This design was run with modified .lib files in place of the original ASAP7 PDK's. Gate delays, capacitances and power were changed (see the excerpt below), so these are not the results of the original ASAP7. The PDK's .lef, .gds and wire RC files are unchanged.

File: src/rtl/input_conditioner.sv
// rtl/input_conditioner.sv - per-channel synchronize, debounce, edge-detect and auto-repeat
// Every internal value is active-high; INVERT_MASK is applied ahead of the synchronizer.
module input_conditioner #(
   parameter int            N               = 4,
   parameter int            DEBOUNCE_CYCLES = 270000,
   parameter int            REPEAT_DELAY    = 13500000,
   parameter int            REPEAT_PERIOD   = 2700000,
   parameter logic [N-1:0]  INVERT_MASK     = '0,
   parameter logic [N-1:0]  REPEAT_MASK     = '0
) (
   input  logic         clk,
   input  logic         rst_n,
   input  logic [N-1:0] raw_in,
   output logic [N-1:0] level,
   output logic [N-1:0] press,
   output logic [N-1:0] release_pulse,
   output logic [N-1:0] strobe
);

   localparam int CW    = (DEBOUNCE_CYCLES > 0) ? $clog2(DEBOUNCE_CYCLES + 1) : 1;
   localparam int TMAX  = (REPEAT_DELAY > REPEAT_PERIOD) ? REPEAT_DELAY : REPEAT_PERIOD;
   localparam int TW    = (TMAX > 1) ? $clog2(TMAX) : 1;

   localparam logic [CW-1:0] CNT_LAST    = CW'(DEBOUNCE_CYCLES - 1);
   localparam logic [TW-1:0] DELAY_LAST  = TW'(REPEAT_DELAY - 1);
   localparam logic [TW-1:0] PERIOD_LAST = TW'(REPEAT_PERIOD - 1);

   localparam logic [1:0] ST_IDLE   = 2'd0;
   localparam logic [1:0] ST_HOLD   = 2'd1;
   localparam logic [1:0] ST_REPEAT = 2'd2;

   for (genvar i = 0; i < N; i++) begin : g_ch
      logic          s1_q, s1_d;
      logic          s2_q, s2_d;
      logic [CW-1:0] cnt_q, cnt_d;
      logic          level_q, level_d;
      logic          press_q, press_d;
      logic          release_q, release_d;
      logic          strobe_q, strobe_d;
      logic [1:0]    state_q, state_d;
      logic [TW-1:0] timer_q, timer_d;
      logic          repeat_hit;

      always_comb begin
         s1_d       = raw_in[i] ^ INVERT_MASK[i];
         s2_d       = s1_q;
         cnt_d      = cnt_q;
         level_d    = level_q;
         press_d    = 1'b0;
         release_d  = 1'b0;
         state_d    = state_q;
         timer_d    = timer_q;
         repeat_hit = 1'b0;

         // Level only moves after DEBOUNCE_CYCLES consecutive disagreeing samples.
         if (s2_q == level_q) begin
            cnt_d = '0;
         end else if (cnt_q == CNT_LAST) begin
            cnt_d     = '0;
            level_d   = s2_q;
            press_d   = s2_q;
            release_d = ~s2_q;
         end else begin
            cnt_d = cnt_q + 1'b1;
         end

         // Release wins over a coincident repeat expiry.
         if (REPEAT_MASK[i]) begin
            if (release_d) begin
               state_d = ST_IDLE;
               timer_d = '0;
            end else begin
               case (state_q)
                  ST_IDLE: begin
                     if (press_d) begin
                        state_d = ST_HOLD;
                        timer_d = '0;
                     end
                  end
                  ST_HOLD: begin
                     if (timer_q == DELAY_LAST) begin
                        repeat_hit = 1'b1;
                        state_d    = ST_REPEAT;
                        timer_d    = '0;
                     end else begin
                        timer_d = timer_q + 1'b1;
                     end
                  end
                  ST_REPEAT: begin
                     if (timer_q == PERIOD_LAST) begin
                        repeat_hit = 1'b1;
                        timer_d    = '0;
                     end else begin
                        timer_d = timer_q + 1'b1;
                     end
                  end
                  default: begin
                     state_d = ST_IDLE;
                     timer_d = '0;
                  end
               endcase
            end
         end

         strobe_d = press_d | repeat_hit;
      end

      always_ff @(posedge clk or negedge rst_n) begin
         if (!rst_n) begin
            s1_q      <= 1'b0;
            s2_q      <= 1'b0;
            cnt_q     <= '0;
            level_q   <= 1'b0;
            press_q   <= 1'b0;
            release_q <= 1'b0;
            strobe_q  <= 1'b0;
            state_q   <= ST_IDLE;
            timer_q   <= '0;
         end else begin
            s1_q      <= s1_d;
            s2_q      <= s2_d;
            cnt_q     <= cnt_d;
            level_q   <= level_d;
            press_q   <= press_d;
            release_q <= release_d;
            strobe_q  <= strobe_d;
            state_q   <= state_d;
            timer_q   <= timer_d;
         end
      end

      assign level[i]         = level_q;
      assign press[i]         = press_q;
      assign release_pulse[i] = release_q;
      assign strobe[i]        = strobe_q;
   end

endmodule

File: config.mk
export PLATFORM = asap7
export DESIGN_NAME = input_conditioner
export DESIGN_NICKNAME = d
export VERILOG_FILES = /design/src/rtl/input_conditioner.sv
export SDC_FILE = /design/constraint.sdc
export NUM_CORES = 1
export LEC_CHECK = 0
export ABC_AREA = 1
export BUFFER_PORTS_ARGS = -buffer_cell BUFx2_ASAP7_75t_R
export CAP_MARGIN = 20
export CORE_UTILIZATION = 25
export CORNER = TC
export DETAILED_ROUTE_END_ITERATION = 6
export PLACE_DENSITY = 0.45
export SLEW_MARGIN = 30
export SYNTH_ARGS = -nofsm -noshare
export SYNTH_HDL_FRONTEND = slang
export SYNTH_SLANG_ARGS = --single-unit
export TC_NLDM_LIB_FILES = /design/modified/asap7sc7p5t_AO_RVT_TT_nldm_211120.lib /design/modified/asap7sc7p5t_INVBUF_RVT_TT_nldm_220122.lib /design/modified/asap7sc7p5t_OA_RVT_TT_nldm_211120.lib /design/modified/asap7sc7p5t_SIMPLE_RVT_TT_nldm_211120.lib /design/modified/asap7sc7p5t_SEQ_RVT_TT_nldm_220123.lib
File: constraint.sdc
# times in ps, capacitances in fF
create_clock -name clk -period 140 [get_ports clk]
set_input_delay 28 -clock clk [delete_from_list [all_inputs] [get_ports clk]]
set_output_delay 28 -clock clk [all_outputs]
set_load 0.5 [all_outputs]
File: asap7_excerpts/config.mk
# From asap7/config.mk (excerpt)
# The design's config.mk overrides what is set with ?=.
export DONT_USE_CELLS          = *x1p*_ASAP7* *xp*_ASAP7*
export DONT_USE_CELLS          += SDF* ICG*
export MIN_ROUTING_LAYER       ?= M2
export MIN_CLK_ROUTING_LAYER   ?= M4
export MAX_ROUTING_LAYER       ?= M7
File: asap7_excerpts/tech.lef
# From asap7/lef/asap7_tech_1x_201209.lef (excerpt)
LAYER M1
  TYPE ROUTING ;
  DIRECTION VERTICAL ;
  PITCH 0.036 ;
  WIDTH 0.018 ;
END M1
LAYER M2
  TYPE ROUTING ;
  DIRECTION HORIZONTAL ;
  WIDTH 0.018 ;
  PITCH 0.045 0.036 ;
END M2
LAYER M3
  TYPE ROUTING ;
  DIRECTION VERTICAL ;
  PITCH 0.036 ;
  WIDTH 0.018 ;
END M3
LAYER M4
  TYPE ROUTING ;
  DIRECTION HORIZONTAL ;
  PITCH 0.048 ;
  WIDTH 0.024 ;
END M4
LAYER M5
  TYPE ROUTING ;
  DIRECTION VERTICAL ;
  PITCH 0.048 ;
  WIDTH 0.024 ;
END M5
LAYER M6
  TYPE ROUTING ;
  DIRECTION HORIZONTAL ;
  PITCH 0.064 ;
  WIDTH 0.032 ;
END M6
LAYER M7
  TYPE ROUTING ;
  DIRECTION VERTICAL ;
  PITCH 0.064 ;
  WIDTH 0.032 ;
  TYPE ROUTING ;
  DIRECTION VERTICAL ;
END M7
# From asap7/lef/asap7sc7p5t_28_R_1x_220121a.lef (excerpt)
SITE asap7sc7p5t
  CLASS CORE ;
  SIZE 0.054 BY 0.270 ;
END asap7sc7p5t
File: asap7_excerpts/setRC.tcl
# From asap7/setRC.tcl (excerpt)
# Resistance in kohm and capacitance in fF, per um of wire. Final timing uses extracted values instead.
set_layer_rc -layer M2 -resistance 4.62311E-02 -capacitance 1.84542E-01
set_layer_rc -layer M3 -resistance 3.63251E-02 -capacitance 1.53955E-01
set_layer_rc -layer M4 -resistance 2.03083E-02 -capacitance 1.89434E-01
set_layer_rc -layer M5 -resistance 1.93005E-02 -capacitance 1.71593E-01
set_layer_rc -layer M6 -resistance 1.18619E-02 -capacitance 1.76146E-01
set_layer_rc -layer M7 -resistance 1.25311E-02 -capacitance 1.47030E-01
set_wire_rc -signal -resistance 3.23151E-02 -capacitance 1.73323E-01
set_wire_rc -clock -resistance 5.13971E-02 -capacitance 1.44549E-01
File: asap7_excerpts/modified/cells.lib
/* modified .lib (not the original values) */
/* Excerpt of the modified library that the flow read. It holds, for a selection of cell families,
   the type with the most total area after synthesis (run 1). It also covers part of the worst setup
   path after synthesis (run 1). Delay tables are given for some arcs of that path, cut to the rows
   and columns near its slews and loads. The other tables are samples, cut to their first index
   points. Units and nominal conditions, the same in each file, are given once. Other cells,
   attributes and tables are omitted. */
/* /design/modified/asap7sc7p5t_AO_RVT_TT_nldm_211120.lib (modified) */
library (asap7sc7p5t_AO_RVT_TT_nldm_211120) {
  delay_model : table_lookup;
  capacitive_load_unit (1,ff);
  leakage_power_unit : "1pW";
  time_unit : "1ps";
  voltage_unit : "1V";
  nom_voltage : 0.7;
  lu_table_template (delay_template_7x7_x1) {
    variable_1 : input_net_transition;
    variable_2 : total_output_net_capacitance;
  }
  cell (AOI21x1_ASAP7_75t_R) {
    area : 0.11664;
    leakage_power () {
      value : 359.294;
    }
    pin (Y) {
      direction : output;
      function : "(!A1 * !B) + (!A2 * !B)";
      timing () {
        related_pin : "A1";
        timing_sense : negative_unate;
        timing_type : combinational;
        cell_rise (delay_template_7x7_x1) {
          index_1 ("5, 10");
          index_2 ("0.36, 0.72");
          values ( \
            "6.08575, 7.22387", \
            "7.01468, 8.142" \
          );
        }
      }
    }
    pin (A1) {
      direction : input;
      capacitance : 1.22377;
      rise_capacitance : 1.20871;
      fall_capacitance : 1.22377;
    }
    pin (A2) {
      direction : input;
      capacitance : 1.05962;
      rise_capacitance : 1.05962;
      fall_capacitance : 1.05871;
    }
    pin (B) {
      direction : input;
      capacitance : 1.24781;
      rise_capacitance : 1.24781;
      fall_capacitance : 1.24564;
    }
  }
}
/* /design/modified/asap7sc7p5t_INVBUF_RVT_TT_nldm_220122.lib (modified) */
library (asap7sc7p5t_INVBUF_RVT_TT_nldm_211120) {
  lu_table_template (delay_template_7x7_x1) {
    variable_1 : input_net_transition;
    variable_2 : total_output_net_capacitance;
  }
  cell (BUFx2_ASAP7_75t_R) {
    area : 0.0729;
    leakage_power () {
      value : 227.831;
    }
    pin (Y) {
      direction : output;
      function : "A";
      timing () {
        related_pin : "A";
        timing_sense : positive_unate;
        timing_type : combinational;
        cell_rise (delay_template_7x7_x1) {
          index_1 ("5, 10");
          index_2 ("1.44, 2.88");
          values ( \
            "9.08372, 10.8622", \
            "10.0372, 11.7783" \
          );
        }
      }
    }
    pin (A) {
      direction : input;
      capacitance : 0.512908;
      rise_capacitance : 0.512908;
      fall_capacitance : 0.512861;
    }
  }
  cell (INVx1_ASAP7_75t_R) {
    area : 0.04374;
    leakage_power () {
      value : 68.5528;
    }
    pin (Y) {
      direction : output;
      function : "!A";
      timing () {
        related_pin : "A";
        timing_sense : negative_unate;
        timing_type : combinational;
        cell_rise (delay_template_7x7_x1) {
          index_1 ("5, 10");
          index_2 ("0.72, 1.44");
          values ( \
            "5.38758, 7.67618", \
            "6.7855, 9.0604" \
          );
        }
      }
    }
    pin (A) {
      direction : input;
      capacitance : 0.495942;
      rise_capacitance : 0.495942;
      fall_capacitance : 0.495718;
    }
  }
}
/* /design/modified/asap7sc7p5t_OA_RVT_TT_nldm_211120.lib (modified) */
library (asap7sc7p5t_OA_RVT_TT_nldm_211120) {
  lu_table_template (delay_template_7x7_x1) {
    variable_1 : input_net_transition;
    variable_2 : total_output_net_capacitance;
  }
  cell (OAI21x1_ASAP7_75t_R) {
    area : 0.11664;
    leakage_power () {
      value : 339.006;
    }
    pin (Y) {
      direction : output;
      function : "(!A1 * !A2) + (!B)";
      timing () {
        related_pin : "A1";
        timing_sense : negative_unate;
        timing_type : combinational;
        cell_rise (delay_template_7x7_x1) {
          index_1 ("5, 10");
          index_2 ("0.72, 1.44, 2.88");
          values ( \
            "5.57906, 7.11796, 10.1721", \
            "6.39824, 7.95258, 11.026" \
          );
        }
      }
    }
    pin (A1) {
      direction : input;
      capacitance : 0.88992;
      rise_capacitance : 0.88992;
      fall_capacitance : 0.87764;
    }
    pin (A2) {
      direction : input;
      capacitance : 0.761998;
      rise_capacitance : 0.761998;
      fall_capacitance : 0.761938;
    }
    pin (B) {
      direction : input;
      capacitance : 1.00055;
      rise_capacitance : 0.99884;
      fall_capacitance : 1.00055;
    }
  }
}
/* /design/modified/asap7sc7p5t_SIMPLE_RVT_TT_nldm_211120.lib (modified) */
library (asap7sc7p5t_SIMPLE_RVT_TT_nldm_211120) {
  lu_table_template (delay_template_7x7_x1) {
    variable_1 : input_net_transition;
    variable_2 : total_output_net_capacitance;
  }
  power_lut_template (power_template_7x7_x1) {
    variable_1 : input_transition_time;
    variable_2 : total_output_net_capacitance;
  }
  cell (AND3x1_ASAP7_75t_R) {
    area : 0.08748;
    leakage_power () {
      value : 275.075;
    }
    pin (Y) {
      direction : output;
      function : "(A * B * C)";
    }
    pin (A) {
      direction : input;
      capacitance : 0.684116;
      rise_capacitance : 0.683358;
      fall_capacitance : 0.684116;
    }
    pin (B) {
      direction : input;
      capacitance : 0.641497;
      rise_capacitance : 0.641497;
      fall_capacitance : 0.627677;
    }
    pin (C) {
      direction : input;
      capacitance : 0.640656;
      rise_capacitance : 0.640656;
      fall_capacitance : 0.625561;
    }
  }
  cell (AND3x2_ASAP7_75t_R) {
    area : 0.10206;
    pin (Y) {
      direction : output;
      function : "(A * B * C)";
      timing () {
        related_pin : "A";
        timing_sense : positive_unate;
        timing_type : combinational;
        cell_rise (delay_template_7x7_x1) {
          index_1 ("5, 10");
          index_2 ("1.44, 2.88, 5.76");
          values ( \
            "14.255, 16.5003, 20.2202", \
            "14.958, 17.2582, 20.9938" \
          );
        }
      }
    }
    pin (A) {
      direction : input;
      capacitance : 0.684931;
      rise_capacitance : 0.683433;
      fall_capacitance : 0.684931;
    }
    pin (B) {
      direction : input;
      capacitance : 0.638934;
      rise_capacitance : 0.638934;
      fall_capacitance : 0.625668;
    }
    pin (C) {
      direction : input;
      capacitance : 0.677572;
      rise_capacitance : 0.677572;
      fall_capacitance : 0.663365;
    }
  }
  cell (NAND2x1_ASAP7_75t_R) {
    area : 0.08748;
    leakage_power () {
      value : 222.615;
    }
    pin (Y) {
      direction : output;
      function : "(!A) + (!B)";
      internal_power () {
        related_pin : "B";
        rise_power (power_template_7x7_x1) {
          index_1 ("5, 10, 20");
          index_2 ("0.72, 1.44, 2.88");
          values ( \
            "0.275331, 0.286283, 0.295154", \
            "0.264499, 0.27308, 0.283006", \
            "0.253784, 0.260313, 0.270203" \
          );
        }
      }
    }
    pin (A) {
      direction : input;
      capacitance : 0.891165;
      rise_capacitance : 0.891165;
      fall_capacitance : 0.858574;
    }
    pin (B) {
      direction : input;
      capacitance : 0.891298;
      rise_capacitance : 0.889959;
      fall_capacitance : 0.891298;
    }
  }
  cell (NAND2x2_ASAP7_75t_R) {
    area : 0.1458;
    pin (Y) {
      direction : output;
      function : "(!A) + (!B)";
      timing () {
        related_pin : "A";
        timing_sense : negative_unate;
        timing_type : combinational;
        cell_rise (delay_template_7x7_x1) {
          index_1 ("5, 10, 20");
          index_2 ("2.88, 5.76");
          values ( \
            "6.93893, 9.91094", \
            "7.79802, 10.8628", \
            "9.7188, 12.7587" \
          );
        }
      }
      timing () {
        related_pin : "B";
        timing_sense : negative_unate;
        timing_type : combinational;
        cell_rise (delay_template_7x7_x1) {
          index_1 ("10, 20, 40");
          index_2 ("2.88, 5.76, 11.52");
          values ( \
            "6.93976, 9.99565, 16.0262", \
            "8.79804, 11.8567, 17.861", \
            "11.7761, 15.6427, 21.8461" \
          );
        }
      }
    }
    pin (A) {
      direction : input;
      capacitance : 1.72985;
      rise_capacitance : 1.72985;
      fall_capacitance : 1.66279;
    }
    pin (B) {
      direction : input;
      capacitance : 1.83557;
      rise_capacitance : 1.83433;
      fall_capacitance : 1.83557;
    }
  }
  cell (NOR2x1_ASAP7_75t_R) {
    area : 0.08748;
    leakage_power () {
      value : 228.955;
    }
    pin (Y) {
      direction : output;
      function : "(!A * !B)";
      internal_power () {
        related_pin : "B";
        rise_power (power_template_7x7_x1) {
          index_1 ("5, 10");
          index_2 ("0.72, 1.44");
          values ( \
            "0.234923, 0.239528", \
            "0.227475, 0.23456" \
          );
        }
      }
    }
    pin (A) {
      direction : input;
      capacitance : 1.01137;
      rise_capacitance : 0.97338;
      fall_capacitance : 1.01137;
    }
    pin (B) {
      direction : input;
      capacitance : 1.02735;
      rise_capacitance : 1.02735;
      fall_capacitance : 1.02486;
    }
  }
  cell (NOR2x2_ASAP7_75t_R) {
    area : 0.1458;
    pin (Y) {
      direction : output;
      function : "(!A * !B)";
      timing () {
        related_pin : "A";
        timing_sense : negative_unate;
        timing_type : combinational;
        cell_fall (delay_template_7x7_x1) {
          index_1 ("10, 20, 40");
          index_2 ("5.76, 11.52");
          values ( \
            "10.1028, 15.5187", \
            "12.1213, 17.5083", \
            "15.9565, 21.5412" \
          );
        }
      }
      timing () {
        related_pin : "B";
        timing_sense : negative_unate;
        timing_type : combinational;
        cell_fall (delay_template_7x7_x1) {
          index_1 ("40, 80");
          index_2 ("1.44, 2.88, 5.76");
          values ( \
            "8.78832, 11.2527, 15.0154", \
            "11.603, 14.9023, 20.1118" \
          );
        }
      }
    }
    pin (A) {
      direction : input;
      capacitance : 1.9501;
      rise_capacitance : 1.88127;
      fall_capacitance : 1.9501;
    }
    pin (B) {
      direction : input;
      capacitance : 2.07134;
      rise_capacitance : 2.07134;
      fall_capacitance : 2.06396;
    }
  }
  cell (OR2x2_ASAP7_75t_R) {
    area : 0.08748;
    leakage_power () {
      value : 420.521;
    }
    pin (Y) {
      direction : output;
      function : "(A) + (B)";
      timing () {
        related_pin : "B";
        timing_sense : positive_unate;
        timing_type : combinational;
        cell_rise (delay_template_7x7_x1) {
          index_1 ("5, 10, 20, 40");
          index_2 ("1.44, 2.88");
          values ( \
            "13.0546, 15.5344", \
            "14.2949, 16.8182", \
            "16.7406, 19.1975", \
            "20.81, 23.3194" \
          );
        }
      }
    }
    pin (A) {
      direction : input;
      capacitance : 0.618195;
      rise_capacitance : 0.604459;
      fall_capacitance : 0.618195;
    }
    pin (B) {
      direction : input;
      capacitance : 0.635332;
      rise_capacitance : 0.635332;
      fall_capacitance : 0.633862;
    }
  }
  cell (TIEHIx1_ASAP7_75t_R) {
    area : 0.04374;
    leakage_power () {
      value : 2.54282;
    }
    pin (H) {
      direction : output;
      function : "1";
    }
  }
  cell (XOR2x2_ASAP7_75t_R) {
    area : 0.16038;
    leakage_power () {
      value : 327.834;
    }
    pin (Y) {
      direction : output;
      function : "(A * !B) + (!A * B)";
      timing () {
        related_pin : "A";
        timing_sense : positive_unate;
        timing_type : combinational;
        when : "!B";
        cell_rise (delay_template_7x7_x1) {
          index_1 ("5, 10");
          index_2 ("1.44, 2.88");
          values ( \
            "14.5583, 17.0273", \
            "15.3207, 17.788" \
          );
        }
      }
    }
    pin (A) {
      direction : input;
      capacitance : 1.02213;
      rise_capacitance : 0.931453;
      fall_capacitance : 1.02213;
    }
    pin (B) {
      direction : input;
      capacitance : 1.07895;
      rise_capacitance : 1.07895;
      fall_capacitance : 1.07041;
    }
  }
}
/* /design/modified/asap7sc7p5t_SEQ_RVT_TT_nldm_220123.lib (modified) */
library (asap7sc7p5t_SEQ_RVT_TT_nldm_220123) {
  lu_table_template (delay_template_7x7) {
    variable_1 : input_net_transition;
    variable_2 : total_output_net_capacitance;
  }
  power_lut_template (passive_power_template_7x1) {
    variable_1 : input_transition_time;
  }
  cell (DFFASRHQNx1_ASAP7_75t_R) {
    area : 0.37908;
    leakage_power () {
      value : 395.32;
    }
    pin (QN) {
      direction : output;
      function : "IQN";
      timing () {
        related_pin : "CLK";
        timing_sense : non_unate;
        timing_type : rising_edge;
        cell_rise (delay_template_7x7) {
          index_1 ("5, 10, 20");
          index_2 ("2.88, 5.76");
          values ( \
            "52.0013, 63.287", \
            "53.3843, 64.6707", \
            "56.0751, 67.3576" \
          );
        }
      }
    }
    pin (CLK) {
      direction : input;
      capacitance : 0.393464;
      rise_capacitance : 0.393464;
      fall_capacitance : 0.391932;
      internal_power () {
        when : "(!D * !RESETN * !SETN * !QN)";
        rise_power (passive_power_template_7x1) {
          index_1 ("5, 10");
          values ( \
            "0.226962, 0.224492" \
          );
        }
      }
    }
    pin (D) {
      direction : input;
      capacitance : 0.477427;
      rise_capacitance : 0.477427;
      fall_capacitance : 0.474942;
    }
    pin (RESETN) {
      direction : input;
      capacitance : 0.628821;
      rise_capacitance : 0.628821;
      fall_capacitance : 0.626725;
    }
    pin (SETN) {
      direction : input;
      capacitance : 0.917532;
      rise_capacitance : 0.915654;
      fall_capacitance : 0.917532;
    }
    ff (IQN,IQNN) {
      clear : "!SETN";
      clocked_on : "CLK";
      next_state : "!D";
      preset : "!RESETN";
    }
  }
}
# results with the modified .lib
# Cells and area after synthesis (run 1), for the excerpt's cell types
# synth_cell_usage
lib_cell	count	area_um2
DFFASRHQNx1	96	36.392
NOR2x1	72	6.299
NAND2x1	71	6.211
OAI21x1	49	5.715
INVx1	89	3.893
AND3x1	43	3.762
NOR2x2	11	1.604
BUFx2	20	1.458
XOR2x2	9	1.443
NAND2x2	7	1.021
AND3x2	8	0.816
AOI21x1	7	0.816
OR2x2	5	0.437
TIEHIx1	1	0.044
other types (21)	79	9.448
all cells	567	79.359

# Cell delays on the worst setup path before layout (run 1)
# OpenSTA, ideal clock, no wires.
# synth_launch
path_type	flip-flop to flip-flop
launch_clock_arrival_ps	0.0
# synth_path_arcs
lib_cell	pins	edge_in_out	input_slew_ps	output_load_fF	arc_delay_ps
DFFASRHQNx1	CLK->QN	rise->rise	0.0	4.18	55.7
NOR2x2	B->Y	rise->fall	40.1	2.16	10.0
NAND2x2	A->Y	fall->rise	10.7	5.46	10.7
NOR2x2	A->Y	rise->fall	16.0	6.71	12.2
NAND2x2	B->Y	fall->rise	16.4	4.45	9.8
OR2x2	B->Y	rise->rise	14.8	1.71	15.9
AND3x2	A->Y	rise->rise	8.9	0.48	13.3
# synth_path_end
t_arrival_ps	127.6
required_time_ps	125.4
path_slack_ps	-2.2

# results with the modified .lib
==> results.sh, run 1 <==
export IMPL_synthCells=567
export IMPL_timing_rr_start="g_ch[0].cnt_q[1]$_DFF_PN0_"
export IMPL_die_area_sq_um=393
export IMPL_setup_viol=0
export IMPL_worstSetupPathType="flip-flop to flip-flop"
export IMPL_ys_types=35
export IMPL_critPathSlowestCell="DFFASRHQNx1"
export IMPL_clock_latency_ps=35
export IMPL_peakVddDrop_mv=4.29
export IMPL_layout_cells_non_filler=914
export IMPL_ys_flop_type="DFFASRHQNx1"
export IMPL_max_stage_delay_ps=51
export IMPL_dpl_cell_count=861
export IMPL_globalplace_congestion=0.528
export IMPL_cts_root_buf="BUFx4"
export IMPL_synthTopCellsByArea="DFFASRHQNx1 46%, NOR2x1 7.9%, NAND2x1 7.8%, OAI21x1 7.2%, INVx1 4.9%"
export IMPL_p_per_area_nw_per_um2=10700
export IMPL_drt_iter0_markers=79
export IMPL_clk_path_buf_depth=2
export IMPL_core_area_sq_um=312
export IMPL_critPathArrivalTime_ps=158
export IMPL_fin_nets=785
export IMPL_max_clock_freq_mhz=7240
export IMPL_power_uw=1060
export IMPL_firstDrtPassIters=3
export IMPL_critPathLaunchType="flip-flop"
export IMPL_m3_length_um=679
export IMPL_fin_crit_sh_pct=98.6
export IMPL_std_cell_rows=65
export IMPL_ys_async_sr_fraction_pct=100
export IMPL_drive_above_1_share_pct=29.7
export IMPL_post_route_util_pct=31.8
export IMPL_numCtsBuffers=9
export IMPL_initial_utilization_pct=25.5
export IMPL_end_kind="flip-flop"
export IMPL_grt_pass1_vias=4889
export IMPL_r2r_cells=7
export IMPL_die_h_um=19.8
export IMPL_drc_errors=0
export IMPL_n_antenna_cell=0
export IMPL_antenna_left=0
export IMPL_wl_m2_um=609
export IMPL_skew_ps=3.32
export IMPL_synth_seq_area_share_pct=45.9
export IMPL_grt_max_degree=28
export IMPL_drt_wirelength_per_cell_um=1.50
export IMPL_port_buffers=21
export IMPL_grt_ovfl_total=0
export IMPL_syn_avg_cell_area_sq_um=0.140
export IMPL_track_usage_pct=4.48
export IMPL_ios=22
export IMPL_crit_fanout=6
export IMPL_slew_viol_final=0
export IMPL_relSlewSlack_pct=73.9
export IMPL_cts_tree="built"
export IMPL_synth_most_common_cell="DFFASRHQNx1"
export IMPL_grt_pass1_wl_um=2290
export IMPL_cts_sinks=96
export IMPL_dp_hpwl_um=1020
export IMPL_synth_top_area_share_pct=45.9
export IMPL_status="finished clean"
export IMPL_totalWireLength_um=1370
export IMPL_routed_via_density=5.53
export IMPL_synthTopCellsByCount="96 x DFFASRHQNx1, 89 x INVx1, 72 x NOR2x1, 71 x NAND2x1, 49 x OAI21x1"
export IMPL_crit_required_ps=160
export IMPL_synth_top_area_cell="DFFASRHQNx1"
export IMPL_worstMarginPinSlew_ps=83.6
export IMPL_r2r_setup_slack_ps=2
export IMPL_path_common_cell="NOR2x1"
export IMPL_ys_warnings_count=1
export IMPL_cts_htree_levels=3
export IMPL_hold_viol=0
export IMPL_vias=5052
export IMPL_rsz0062_at_grt="true"
export IMPL_clk_transition_reported_paths_ps=14
export IMPL_crit_chain="NOR2x1 > AND4x2 > BUFx3 > NAND3x1 > NAND2x1 > INVx1 > NOR2x1"
export IMPL_area_delta_synth_final_pct=24.9
export IMPL_die_width_um=19.8
export IMPL_tns_ps=0
export IMPL_route_m4_wl_um=58
export IMPL_leakage_uw=0.147
export IMPL_n_fill_cell=1505
export IMPL_reg2reg_to="g_ch[0].cnt_q[13]$_DFF_PN0_"
export IMPL_hold_path_class="input pin to asynchronous set/reset pin"
export IMPL_syn_area_sq_um=79.4
export IMPL_synth_seq_cells=96
export IMPL_maxCapViolCount=0
export IMPL_min_period_ps=138
[cell type report]
type	instances	area (sq um)	share of cell area, %
multi-input cells	347	36.8	37.2
flip-flops and latches	96	36.4	36.7
repair buffers	130	11.5	11.6
inverters	99	4.71	4.75
tie cells	96	4.20	4.24
well taps	130	3.79	3.82
clock buffers	11	1.33	1.34
clock inverters	5	0.350	0.353
[cell families after synthesis]
logic type,count (synthesis),share of synthesized area (%)
compound gates,63,9.06
xor+xnor,13,2.68
buf+inv,123,8.30
flops,96,45.9
other cells,1,0.0551
simple gates,271,34.0
[how the worst max path moves through the flow]
| stage | from | to |
|---|---|---|
| floorplan | g_ch[1].cnt_q[0]$_DFF_PN0_ | g_ch[1].cnt_q[17]$_DFF_PN0_ |
| global placement | g_ch[1].cnt_q[0]$_DFF_PN0_ | g_ch[1].cnt_q[17]$_DFF_PN0_ |
| detailed placement | g_ch[1].cnt_q[1]$_DFF_PN0_ | g_ch[1].cnt_q[17]$_DFF_PN0_ |
| CTS | g_ch[1].cnt_q[3]$_DFF_PN0_ | g_ch[1].cnt_q[17]$_DFF_PN0_ |
| global route | g_ch[3].level_q$_DFFE_PN0P_ | level[3] |
| finish | g_ch[0].cnt_q[1]$_DFF_PN0_ | g_ch[0].cnt_q[13]$_DFF_PN0_ |
[placed cells by master (no fill, tap or decap), types with 11 or more instances in the layout]
cell          n
NOR2x2       11
AND3x1       43
AND2x2       20
NOR2x1       72
INVx1        87
DFFASRHQNx1  96
BUFx3        94
OAI21x1      49
NAND2x1      69
NAND3x1      11
TIEHIx1      96
BUFx2        27
[where the power goes]
group | switching, uW | internal, uW
clock network | 255 | 263
registers | 5.62 | 408
logic | 72.2 | 57.7
total | 332 | 728
[sequential cells by signal, summed over array words and instances (netlist names)]
signal and flops:
g_ch.cnt_q 76, g_ch.level_q 4, g_ch.release_q 4, g_ch.s1_q 4
g_ch.s2_q 4, g_ch.strobe_q 4
[worst max-delay path, delay by kind of cell, from the launching register on]
family	cells	cell delay, ps
flip-flops	1	51
buffers and inverters	2	16
AND/OR/NAND/NOR	5	56
[metal layers]
layer  up-vias  global-route usage [%]  share of wire (%)
M5           0                    1.02                1.5
M7           -                       0                  0
M6           0                       0                  0
M2        2869                    10.5                 44
M1        2055                       -                  -
M3         109                    8.96                 50
M4          19                    1.41                4.2
[stage by stage]
step	worst slack, ps	hold slack (ps)	instance area [sq um]
floorplan	-1.27	11.1	83.5
global placement	1.35	28.0	93.6
detailed placement	0.409	28.0	93.6
CTS	0.341	5.44	96.9
global route	-4.20	4.20	99.1
finish	1.94	5.71	99.1
[what timing repair did]
item                                    4_1_cts  5_1_grt
pin swaps                                     0       12
gates resized for setup                       5        8
hold endpoints to repair                      7        0
setup buffers                                 9       19
hold buffers                                  9        0
endpoints found under the setup margin       10       36
Power figures use the tool's default switching activity.
==> run 2: changes to the inputs <==
- GPL_ROUTABILITY_DRIVEN: unset -> 0
- PLACE_DENSITY: 0.45 -> 0.43
- clock period: 140 -> 170 ps (I/O delays scaled with it)
# results with the modified .lib
==> run 2 against run 1 <==
  * Power shrank 24%
  * Global-route usage shrank 0.18 points
  * Non-clock buffer count shrank 85
  * Clock skew shrank 0.051 ps
  * Final area shrank 8.4%
  * Largest cell class is now registers
==> results.sh, run 2 (synthesis results as in run 1) <==
export IMPL_crit_chain="INVx1 > BUFx2"
export IMPL_grt_ovfl_total=0
export IMPL_vias=4658
export IMPL_min_period_ps=153
export IMPL_grt_pass1_wl_um=2180
export IMPL_dpl_cell_count=809
export IMPL_worstSetupPathType="flip-flop to output pin"
export IMPL_antenna_left=0
export IMPL_setup_ws_ps=16.6
export IMPL_final_cell_mix="96 x DFFASRHQNx1, 96 x TIEHIx1, 89 x INVx1"
export IMPL_clock_latency_ps=34
export IMPL_tns_ps=0
export IMPL_preCtsSetupSlack_ps=20.2
export IMPL_hold_path_class="input pin to flip-flop"
export IMPL_max_clock_freq_mhz=6520
export IMPL_critPathLaunchType="flip-flop"
export IMPL_numCtsBuffers=9
export IMPL_slew_viol_final=0
export IMPL_relSlewSlack_pct=70.4
export IMPL_ios=22
export IMPL_track_usage_pct=4.30
export IMPL_fin_crit_sh_pct=90.2
export IMPL_crit_required_ps=136
export IMPL_totalWireLength_um=1290
export IMPL_skew_ps=3.27
export IMPL_cts_htree_levels=3
export IMPL_hold_viol=0
export IMPL_largest_reg_flops=76
export IMPL_core_area_sq_um=312
export IMPL_fin_nets=700
export IMPL_top_register="g_ch.cnt_q"
export IMPL_grt_pass1_vias=4521
export IMPL_cts_tree="built"
export IMPL_area_delta_synth_final_pct=14.4
export IMPL_status="finished clean"
export IMPL_cts_root_buf="BUFx4"
export IMPL_max_stage_delay_ps=59
export IMPL_ctsResizeCount=0
export IMPL_leakage_uw=0.117
export IMPL_drive_above_1_share_pct=20.2
export IMPL_die_h_um=19.8
export IMPL_design_area_sq_um=90.8
export IMPL_worstMarginPinSlew_ps=94.8
export IMPL_die_area_sq_um=393
export IMPL_n_antenna_cell=0
export IMPL_layout_cells_non_filler=829
export IMPL_clk_transition_reported_paths_ps=17
export IMPL_crit_fanout=4
export IMPL_initial_utilization_pct=25.5
export IMPL_setup_viol=0
export IMPL_drc_errors=0
export IMPL_port_buffers=21
export IMPL_p_per_area_nw_per_um2=8920
export IMPL_drt_wirelength_per_cell_um=1.55
export IMPL_maxCapViolCount=0
export IMPL_clk_path_buf_depth=2
export IMPL_dpl_cell_area_sq_um=88.7
export IMPL_routed_via_density=5.62
export IMPL_drt_iter0_markers=66
export IMPL_end_kind="output pin"
export IMPL_firstDrtPassIters=3
export IMPL_peakVddDrop_mv=4.00
export IMPL_cts_sinks=96
export IMPL_critPathSlowestCell="DFFASRHQNx1"
export IMPL_grt_max_degree=38
export IMPL_critPathArrivalTime_ps=119
export IMPL_die_width_um=19.8
export IMPL_dp_hpwl_um=976
export IMPL_std_cell_rows=65
export IMPL_rsz0062_at_grt="false"
## run 2: cell types whose count changed in the layout (fill, tap and decap cells not counted), moves of 2 or more
cell and delta:
INVx2 -2, NAND3x1 +3, NAND2x2 -2, INVx1 +2, BUFx6f -8, BUFx3 -75, NAND3x2 -3, BUFx10 -2
NAND2x1 +2, BUFx2 -2
## run 2: through the flow
| stage | hold slack, ps | power (uW) | utilization (%) |
|---|---|---|---|
| 5_1_grt | 0.231 | 855 | 29.1 |
| 2_1_floorplan | 17.1 | 405 | - |
| 3_5_place_dp | 34.0 | 431 | 28.4 |
| 4_1_cts | 2.07 | 831 | 29.1 |
| 6_report | 3.92 | 810 | 29.1 |
| 3_3_place_gp | 34.1 | 430 | 28.4 |
## run 2: worst paths after layout
kind	from	to	slack, ps	cells past startpoint
hold / removal	raw_in[3]	g_ch[3].s1_q$_DFF_PN0_	4	2
hold reg to reg	g_ch[3].s1_q$_DFF_PN0_	g_ch[3].s2_q$_DFF_PN0_	35	1
setup reg to reg	g_ch[1].cnt_q[0]$_DFF_PN0_	g_ch[1].cnt_q[11]$_DFF_PN0_	17	7
min in group asynchronous	rst_n	g_ch[0].s1_q$_DFF_PN0_	7	1
max in group asynchronous	rst_n	g_ch[1].cnt_q[8]$_DFF_PN0_	109	2
setup / recovery	g_ch[3].level_q$_DFFE_PN0P_	level[3]	17	2
## run 2: repair_timing
item | 4_1_cts | 5_1_grt
setup buffers | 0 | 0
hold buffers | 4 | 0
hold endpoints to repair | 4 | 0
setup endpoints to repair | 0 | 0
## run 2: report_power, final
part | switching, uW | internal, uW | leakage (uW)
logic | 51.0 | 28.1 | 0.0953
registers | 9.18 | 336 | 0.0191
clock network | 222 | 164 | 0.00289
## run 2: cell type report
class	count	area [sq um]
clock buffers	9	0.919
clock inverters	7	0.889
fillers	1449	221
inverters	99	4.64
multi-input cells	347	36.3
flip-flops and latches	96	36.4
well taps	130	3.79
tie cells	96	4.20
repair buffers	45	3.63
## run 2: worst max-delay path, delay by kind of cell, from the launching register on
kind,cells,cell delay [ps]
DFF,1,59
buffers and inverters,2,26
## run 2: routing by layer
layer	track usage (%)	up-vias	wire [um]
M1	-	1887	-
M2	10.2	2661	572
M3	8.55	98	639
M6	0	0	0
M7	0	-	0
M4	1.36	12	53
M5	0.902	0	20
==> run 3: changes to the inputs <==
- ABC_AREA: 1 -> unset
# results with the modified .lib
==> run 3 against run 2 <==
  * The run now ends with negative setup slack unresolved
  * Worst hold slack barely moved
  * Clock power rose by 33%
  * Fmax fell by 22%
  * Power rose by 17%
  * Core utilization rose by 5.4 points
  * Non-clock buffer count rose by 139
  * Wire length fell by 4.1%
  * Register-to-register slack got worse by 42 ps
  * Count of clock-buffer cells in the layout rose by 5
  * Global-route usage rose by 0.35 points
  * Cell count fell by 1.8%
  * Largest cell class unchanged
  * Largest power group unchanged
==> results.sh, run 3 <==
export IMPL_hold_viol=0
export IMPL_route_m4_wl_um=50
export IMPL_crit_required_ps=191
export IMPL_crit_family="simple AND/OR/NAND/NOR gates"
export IMPL_leakage_uw=0.157
export IMPL_end_kind="flip-flop"
export IMPL_cts_htree_levels=3
export IMPL_track_usage_pct=4.65
export IMPL_vias=4747
export IMPL_syn_area_sq_um=66.7
export IMPL_violations="negative setup slack"
export IMPL_mostFrequentLayoutCell="BUFx3"
export IMPL_dpl_cell_area_sq_um=84.5
export IMPL_antenna_left=0
export IMPL_area_delta_synth_final_pct=36.6
export IMPL_setup_viol=44
export IMPL_dp_hpwl_um=844
export IMPL_path_common_cell="OR4x1"
export IMPL_reg2reg_to="g_ch[1].cnt_q[18]$_DFF_PN0_"
export IMPL_drt_iter0_markers=82
export IMPL_relSlewSlack_pct=65.5
export IMPL_ys_async_sr_fraction_pct=100
export IMPL_cts_sinks=96
export IMPL_crit_fanout=5
export IMPL_grt_ovfl_total=0
export IMPL_critPathLaunchType="flip-flop"
export IMPL_die_area_sq_um=336
export IMPL_synth_top_area_share_pct=54.5
export IMPL_ys_warnings_count=1
export IMPL_n_antenna_cell=0
export IMPL_drt_wirelength_per_cell_um=1.51
export IMPL_clk_path_buf_depth=2
export IMPL_maxCapViolCount=0
export IMPL_r2r_setup_slack_ps=-26
export IMPL_totalWireLength_um=1230
export IMPL_cp_num_buf_inv=1
export IMPL_core_area_sq_um=264
export IMPL_grt_max_degree=97
export IMPL_ys_flop_type="DFFASRHQNx1"
export IMPL_crit_chain="OR4x1 > OR5x1 > BUFx3 > OR4x1 > XNOR2x1 > AND2x2"
export IMPL_path_depth=6
export IMPL_clk_transition_reported_paths_ps=15
export IMPL_grt_pass1_wl_um=2110
export IMPL_synth_top_area_cell="DFFASRHQNx1"
export IMPL_critPathArrivalTime_ps=216
export IMPL_hold_path_class="input pin to asynchronous set/reset pin"
export IMPL_status="complete, but fails checks"
export IMPL_grt_pass1_vias=4557
export IMPL_largest_reg_flops=76
export IMPL_initial_utilization_pct=25.3
export IMPL_worstMarginPinSlew_ps=110
export IMPL_synth_most_common_cell="DFFASRHQNx1"
export IMPL_max_clock_freq_mhz=5110
export IMPL_rsz0062_at_grt="true"
export IMPL_clock_latency_ps=34
export IMPL_cts_root_buf="BUFx4"
export IMPL_drc_errors=0
export IMPL_std_cell_rows=60
export IMPL_synthTopCellsByArea="DFFASRHQNx1 55%, AND3x1 8.3%, NAND2x1 5.8%, OR4x1 4.0%, XOR2x2 3.6%"
export IMPL_r2r_cells=6
export IMPL_top_register="g_ch.cnt_q"
export IMPL_worstSetupPathType="flip-flop to flip-flop"
export IMPL_die_h_um=18.3
export IMPL_p_per_area_nw_per_um2=10400
export IMPL_synthTopCellsByCount="96 x DFFASRHQNx1, 63 x AND3x1, 44 x NAND2x1, 35 x INVx1, 32 x BUFx2"
export IMPL_drive_above_1_share_pct=38.5
export IMPL_setup_ws_ps=-25.5
export IMPL_synth_seq_area_share_pct=54.5
export IMPL_syn_avg_cell_area_sq_um=0.154
export IMPL_ios=22
export IMPL_fin_crit_sh_pct=115
export IMPL_critPathSlowestCell="DFFASRHQNx1"
export IMPL_fin_nets=695
export IMPL_port_buffers=21
export IMPL_m3_length_um=613
export IMPL_routed_via_density=5.83
export IMPL_numCtsBuffers=9
export IMPL_synth_seq_cells=96
export IMPL_post_route_util_pct=34.5
export IMPL_skew_ps=2.73
export IMPL_ys_types=22
export IMPL_max_stage_delay_ps=50
export IMPL_preCtsSetupSlack_ps=-26.6
export IMPL_timing_rr_start="g_ch[1].cnt_q[10]$_DFF_PN0_"
export IMPL_cts_tree="built"
export IMPL_final_cell_mix="142 x BUFx3, 96 x DFFASRHQNx1, 96 x TIEHIx1"
export IMPL_peakVddDrop_mv=3.85
export IMPL_firstDrtPassIters=4
export IMPL_design_area_sq_um=91.1
export IMPL_die_width_um=18.3
export IMPL_min_period_ps=196
export IMPL_slew_viol_final=0
export IMPL_synthCells=432
export IMPL_wl_m2_um=541
run 3: cell count changes after synthesis, moves of 22 or more:
cell     delta
INVx1      -54
NAND2x1    -27
NOR2x1     -63
OAI21x1    -30
OR3x1      +22
OR4x1      +24
run 3: cell families after synthesis:
kind of cell	Yosys count	share of synthesized area, %
AND/OR/NAND/NOR	218	29.8
other	1	0.0656
buffers and inverters	68	5.92
flip-flops	96	54.5
AO/OA/AOI/OAI	31	5.33
XOR/XNOR	18	4.35
run 3: how the worst max path moves through the flow:
stage	startpoint	to
after floorplan	g_ch[3].cnt_q[1]$_DFF_PN0_	g_ch[3].cnt_q[17]$_DFF_PN0_
after global placement	g_ch[1].cnt_q[4]$_DFF_PN0_	g_ch[1].cnt_q[18]$_DFF_PN0_
after detailed placement	g_ch[1].cnt_q[4]$_DFF_PN0_	g_ch[1].cnt_q[18]$_DFF_PN0_
after CTS	g_ch[0].cnt_q[0]$_DFF_PN0_	g_ch[0].cnt_q[15]$_DFF_PN0_
after global routing	g_ch[1].cnt_q[8]$_DFF_PN0_	g_ch[1].cnt_q[18]$_DFF_PN0_
final	g_ch[1].cnt_q[10]$_DFF_PN0_	g_ch[1].cnt_q[18]$_DFF_PN0_
run 3: power breakdown:
group | switching (uW) | total, uW | internal (uW) | leakage [uW]
combinational | 50.9 | 91.8 | 40.8 | 0.134
clock | 205 | 512 | 306 | 0.00452
sequential | 6.24 | 343 | 337 | 0.0191
total | 263 | 947 | 684 | 0.157
run 3: worst register-to-register path, delay by kind of cell (launching register included):
kind	cells	stage delay, ps
buffers and inverters	1	12
and+or+nand+nor	4	112
xor gates and xnor gates	1	9
DFF	1	50
run 3: cell type report:
type	instances	area, sq um
fillers	1295	173
flip-flops and latches	96	36.4
multi-input cells	267	26.7
repair buffers	184	16.7
tie cells	96	4.20
well taps	120	3.50
clock buffers	14	1.91
inverters	35	1.53
clock inverters	2	0.175
run 3: what timing repair did:
action / in CTS / in global routing
gates resized for setup: 13 / 10
hold buffers: 4 / 0
pin swaps: 45 / 21
setup buffers: 26 / 15
endpoints found under the setup margin: 47 / 52
endpoints found under the hold margin: 4 / 0
run 3: per-layer routing:
metal  global-route usage [%]  part of all wire [%]  up-vias
M6                          0                     0        0
M4                       1.18                   4.1       30
M5                       1.28                   2.1        0
M7                          0                     0        -
M1                          -                     -     1864
M3                       9.35                    50      114
M2                       11.0                    44     2739
run 3: stage by stage:
| stage | setup TNS [ps] | hold slack [ps] | total power [uW] | cells |
|---|---|---|---|---|
| 2_1_floorplan | -1127 | 17.1 | 402 | 527 |
| 3_5_place_dp | -595 | 33.9 | 439 | 757 |
| 5_1_grt | -760 | 1.91 | 988 | 814 |
| 4_1_cts | -620 | 3.19 | 960 | 803 |
| 6_report | -546 | 3.90 | 947 | 814 |
| 3_3_place_gp | -552 | 33.9 | 438 | 757 |
